File: src/rtl/tmul_acc_drain.sv
// Per-lane unsigned K-loop accumulator behind the 8-lane tile multiplier, draining lanes serially to writeback.
// Build option: define TMUL_ACC_SAT_EN to saturate lane accumulators on carry-out instead of wrapping.
module tmul_acc_drain #(
    parameter int LANES = 8,
    parameter int IN_W  = 64,
    parameter int ACC_W = 80,
    parameter int CNT_W = 16
) (
    input  logic                     clk,
    input  logic                     rst,
    input  logic                     in_valid,
    output logic                     in_ready,
    input  logic [LANES*IN_W-1:0]    in_c,
    input  logic                     in_last,
    output logic                     out_valid,
    input  logic                     out_ready,
    output logic [ACC_W-1:0]         out_data,
    output logic [$clog2(LANES)-1:0] out_lane,
    output logic                     out_last,
    output logic [CNT_W-1:0]         out_count,
    output logic                     out_ovf
);
    localparam int LANE_W = $clog2(LANES);

    typedef enum logic {ACCUM, DRAIN} state_t;

    state_t              state_reg, state_next;
    logic [LANE_W-1:0]   lane_reg, lane_next;
    logic [CNT_W-1:0]    cnt_reg, cnt_next;
    logic                accept;
    logic                clear_acc;
    logic                lane_is_last;

    logic [ACC_W-1:0]    acc_view [LANES];
    logic [LANES-1:0]    ovf_view;

    assign lane_is_last = (lane_reg == LANE_W'(LANES - 1));

    always_ff @(posedge clk) begin
        if (rst) begin
            state_reg <= ACCUM;
            lane_reg  <= '0;
            cnt_reg   <= '0;
        end else begin
            state_reg <= state_next;
            lane_reg  <= lane_next;
            cnt_reg   <= cnt_next;
        end
    end

    always_comb begin
        state_next = state_reg;
        lane_next  = lane_reg;
        cnt_next   = cnt_reg;
        in_ready   = 1'b0;
        out_valid  = 1'b0;
        accept     = 1'b0;
        clear_acc  = 1'b0;
        case (state_reg)
            ACCUM: begin
                in_ready = 1'b1;
                if (in_valid) begin
                    accept = 1'b1;
                    // Beat counter sticks at all-ones rather than wrapping.
                    if (cnt_reg != {CNT_W{1'b1}})
                        cnt_next = cnt_reg + CNT_W'(1);
                    if (in_last) begin
                        state_next = DRAIN;
                        lane_next  = '0;
                    end
                end
            end
            DRAIN: begin
                out_valid = 1'b1;
                if (out_ready) begin
                    if (lane_is_last) begin
                        state_next = ACCUM;
                        lane_next  = '0;
                        cnt_next   = '0;
                        clear_acc  = 1'b1;
                    end else begin
                        lane_next = lane_reg + LANE_W'(1);
                    end
                end
            end
            default: begin
                state_next = ACCUM;
                lane_next  = '0;
                cnt_next   = '0;
            end
        endcase
    end

    generate
        for (genvar gi = 0; gi < LANES; gi++) begin : g_lane
            logic [ACC_W-1:0] acc_reg;
            logic             ovf_reg;
            logic [ACC_W:0]   sum;
            logic             carry;

            // One extra bit on the adder exposes the carry-out for the overflow flag.
            assign sum   = {1'b0, acc_reg} + {{(ACC_W + 1 - IN_W){1'b0}}, in_c[gi*IN_W +: IN_W]};
            assign carry = sum[ACC_W];

            always_ff @(posedge clk) begin
                if (rst || clear_acc) begin
                    acc_reg <= '0;
                    ovf_reg <= 1'b0;
                end else if (accept) begin
`ifdef TMUL_ACC_SAT_EN
                    acc_reg <= carry ? {ACC_W{1'b1}} : sum[ACC_W-1:0];
`else
                    acc_reg <= sum[ACC_W-1:0];
`endif
                    ovf_reg <= ovf_reg | carry;
                end
            end

            assign acc_view[gi] = acc_reg;
            assign ovf_view[gi] = ovf_reg;
        end
    endgenerate

    // Drain outputs come straight from registers; they read as zero outside a drain.
    assign out_lane  = lane_reg;
    assign out_data  = (state_reg == DRAIN) ? acc_view[lane_reg] : '0;
    assign out_ovf   = (state_reg == DRAIN) && ovf_view[lane_reg];
    assign out_last  = (state_reg == DRAIN) && lane_is_last;
    assign out_count = (state_reg == DRAIN) ? cnt_reg : '0;

endmodule

File: config.mk
export PLATFORM = ihp-sg13g2
export DESIGN_NAME = tmul_acc_drain
export DESIGN_NICKNAME = d
export VERILOG_FILES = /design/src/rtl/tmul_acc_drain.sv
export SDC_FILE = /design/constraint.sdc
export NUM_CORES = 2
export LEC_CHECK = 0
export BUFFER_PORTS_ARGS = -buffer_cell sg13g2_buf_2
export CAP_MARGIN = 20
export CORE_MARGIN = 25
export CORE_UTILIZATION = 55
export CTS_BUF_LIST = sg13g2_buf_8
export CTS_CLUSTER_DIAMETER = 60
export DETAILED_ROUTE_END_ITERATION = 10
export GPL_ROUTABILITY_DRIVEN = 0
export PLACE_DENSITY = 0.73
export SLEW_MARGIN = 15
export SYNTH_ARGS = -nofsm -noshare
export SYNTH_HDL_FRONTEND = slang
export SYNTH_SLANG_ARGS = --single-unit
File: constraint.sdc
create_clock -name clk -period 4.1 [get_ports clk]
set_input_delay 0.41 -clock clk [delete_from_list [all_inputs] [get_ports clk]]
set_output_delay 0.41 -clock clk [all_outputs]
set_load 0.01 [all_outputs]
==> metrics.csv <==
stage,metric,value,unit
setup_path,cp_cell_sequence,a22oi_1 -> or3_1 -> a21oi_1 -> o21ai_1 -> a221oi_1 -> buf_2 -> a221oi_1 -> nor4_2 -> buf_2 -> a21oi_2 -> or4_1 -> a21oi_2 -> a21o_1 -> o21ai_1 -> a21o_1 -> or2_1 -> a221oi_1 -> and2_1 -> nand3_1 -> nor4_1 -> xnor2_1 -> nor2_1,
drt,vias_per_cell,6.16,
outcome,violations,fanout limit,
power_and_ir_drop,peakVddDrop,5.65,mV
cts,cts_buffers,171,
floorplan,core_area,207000,µm²
sta,drv_slew,0,
logic_synthesis,postSynthCellCount,8990,
floorplan,start_util,55.6,%
global_routing,grt_use_total,13.6,%
setup_path,critPathTopFamily,compound AO/OA/AOI/OAI gates,
cts,clockRootBuffer,buf_8,
global_routing,antenna_found_initial,5,
floorplan,tap_cells,0,
layout,nNetsFinal,9896,
place,port_buffers,619,
setup_path,critical_path_class,flop to flop,
layout,largest_register_ffs,640,
logic_synthesis,synth.cell_area,115000,µm²
global_routing,grt_pass1_wl,408,mm
floorplan,ios,620,
layout,diodes,0,
power_and_ir_drop,p_leak,5820,nW
global_routing,grt_remaining_overflow,0,
global_routing,gr-usage-metal3,22.3,%
sta,slew_headroom,79.7,%
setup_path,start_kind,flop,
floorplan,die_area,258000,µm²
drt,vias,58264,
layout,multi_input_area,69500,µm²
hold_path,min-delay-path-class,primary input to flop,
layout,regArea,32700,µm²
logic_synthesis,ys_seq_area_share,28.4,%
logic_synthesis,ys.flop_type,dfrbpq_1,
floorplan,fp.dieW,508,µm
setup_path,worstSetupEndpointType,flop,
sta,fin_crit_sh,93.3,%
global_routing,use_metal4,0.634,%
setup_path,cpPeakStageDelay,0.29,ns
floorplan,die-height,508,µm
cts,clk_latency,0.47,ns
cts,h-tree-depth,5,
drt,wl_per_cell,29.7,µm
sta,period_minus_slack,3.82,ns
setup_path,required,4.44,ns
power_and_ir_drop,power_density,172,nW/µm²
setup_path,cp_common_cell,a221oi_1,
drt,drc,0,
layout,areaGrowthSynthToFinish,6.30,%
sta,finalClockSkew,0.0247,ns
sta,setup_viol,0,
sta,fmax,261,MHz
global_routing,busiest_layer,Metal2,
setup_path,critPathSlowestCell,or4_1,
logic_synthesis,ys_ff_latch,668,
cts,clk_pin_slew,0.03,ns
global_routing,use_metal2,32.3,%
cts,clockBufferDepth,4,
layout,fin_util,59.1,%
sta,hold_viol,0,
logic_synthesis,yosysWarningCount,1,
logic_synthesis,syn_avg_cell_area,12.8,µm²
outcome,status,"finished, violations left",
place,dp_cells,9194,
run,cap_violations,0,
logic_synthesis,synth_cell_type_count,41,
setup_path,arrival,4.17,ns
cts,cts_num_sinks,668,
layout,fin_cells,9460,
sta,drv_fanout,1,
cts,cts_tree,done,
layout,drive_above_1_share,9.74,%
layout,final_common_cell,nor2_1,
global_routing,grt_max_degree,17,
global_routing,grt_pass1_vias,55703,
setup_path,critPathBufInv,2,
layout,mostFrequentLayoutCells,"1568 x nor2_1, 845 x xnor2_1, 717 x nand2_1",
sta,worst_pin_slew,0.509,ns
setup_path,cp_max_fo,5,
floorplan,core.rowCount,120,
place,hpwl,236,mm
drt,final_antenna_net_count,0,
layout,fill_cells,11658,
drt,drtIter0Drc,4250,
drt,drt_wl_total,281,mm
drt,first_pass_iters,5,
## synthesized netlist by cell type (88+ instances only)
cell type	number	area share [%]
nor2b_1	90	0.71
and2_1	272	2.1
a22oi_1	135	1.3
mux4_1	162	5.4
buf_1	1287	8.1
buf_2	110	0.87
inv_1	308	1.5
xor2_1	374	4.7
or2_1	191	1.5
nor2_1	1568	9.9
nor4_1	88	0.83
dfrbpq_1	668	28
nand3_1	161	1.3
nand3b_1	100	1.1
xnor2_1	845	11
nand2_1	717	4.5
nand2b_1	181	1.4
a21oi_1	423	3.3
nor3_1	203	1.6
a221oi_1	98	1.2
a21o_1	154	1.7
o21ai_1	536	4.2
## cell type report
cell class	count	share of cell area, %
Clock buffer	197	3.80
Clock inverter	57	0.362
Inverter	309	1.38
Multi-Input combinational cell	6558	56.8
Sequential cell	668	26.7
Tie cell	668	3.96
Timing Repair Buffer	1003	6.97
## path summary, 6_finish.rpt
kind                            cells past startpoint                               from                                  to  slack [ns]
worst max-delay path                               22  g_lane[2].acc_reg[0]$_SDFFE_PP0P_  g_lane[2].acc_reg[77]$_SDFFE_PP0P_        0.28
worst max register to register                     22  g_lane[2].acc_reg[0]$_SDFFE_PP0P_  g_lane[2].acc_reg[77]$_SDFFE_PP0P_        0.28
worst min register to register                      2     g_lane[7].ovf_reg$_SDFFE_PP0P_      g_lane[7].ovf_reg$_SDFFE_PP0P_        0.30
worst min-delay path                                4                          in_c[320]   g_lane[5].acc_reg[0]$_SDFFE_PP0P_        0.20
## timing repair
item                                    4_1_cts  5_1_grt
setup buffers                                 0       12
resized for setup                             0        4
endpoints found under the setup margin        0       53
hold buffers                                  0        0
hold endpoints to repair                      0        0
## power by group
part / switching, W / internal [W]
Combinational: 0.00250 / 0.00209
Sequential: 0.000774 / 0.00973
Clock: 0.00228 / 0.00361
Total: 0.00555 / 0.0154
## cells by family (layout without fill, tap and decap cells)
kind of cell    Yosys count  after routing  share of synthesized area (%)
compound gates         1360           1360                           11.9
xor+xnor               1219           1219                           15.4
buf+inv                1763           1566                           11.2
flops                   668            668                           28.4
mux                     164            164                           5.39
other cells               1            668                        0.00630
simple gates           3815           3815                           27.7
## worst register-to-register path: stages, from the launching register on
cell and delay [ns]:
dfrbpq_1 0.25, a22oi_1 0.12, or3_1 0.17, a21oi_1 0.12
o21ai_1 0.18, a221oi_1 0.19, buf_2 0.16, a221oi_1 0.23
nor4_2 0.13, buf_2 0.13, a21oi_2 0.05, or4_1 0.29
a21oi_2 0.16, a21o_1 0.16, o21ai_1 0.08, a21o_1 0.20
or2_1 0.13, a221oi_1 0.26, and2_1 0.17, nand3_1 0.17
nor4_1 0.18, xnor2_1 0.13, nor2_1 0.04
## per-stage QoR
stage | setup slack [ns] | power [W] | hold slack, ns | area, µm² | TNS, ns
2_1_floorplan | 0.722 | 0.0142 | 0.261 | 120000 | 0
3_3_place_gp | -0.000457 | 0.0149 | 0.273 | 117000 | -0.000457
3_5_place_dp | -0.0655 | 0.0151 | 0.283 | 117000 | -0.280
4_1_cts | 0.157 | 0.0209 | 0.110 | 122000 | 0
5_1_grt | -0.0143 | 0.0219 | 0.105 | 122000 | -0.0194
6_report | 0.275 | 0.0210 | 0.198 | 122000 | 0
## per-layer routing
layer / routed length [µm] / share of wire (%)
Metal2: 138000 / 49
Metal3: 127000 / 45
Metal4: 15300 / 5.4
Metal5: 444 / 0.16
Power figures use the tool's default switching activity.
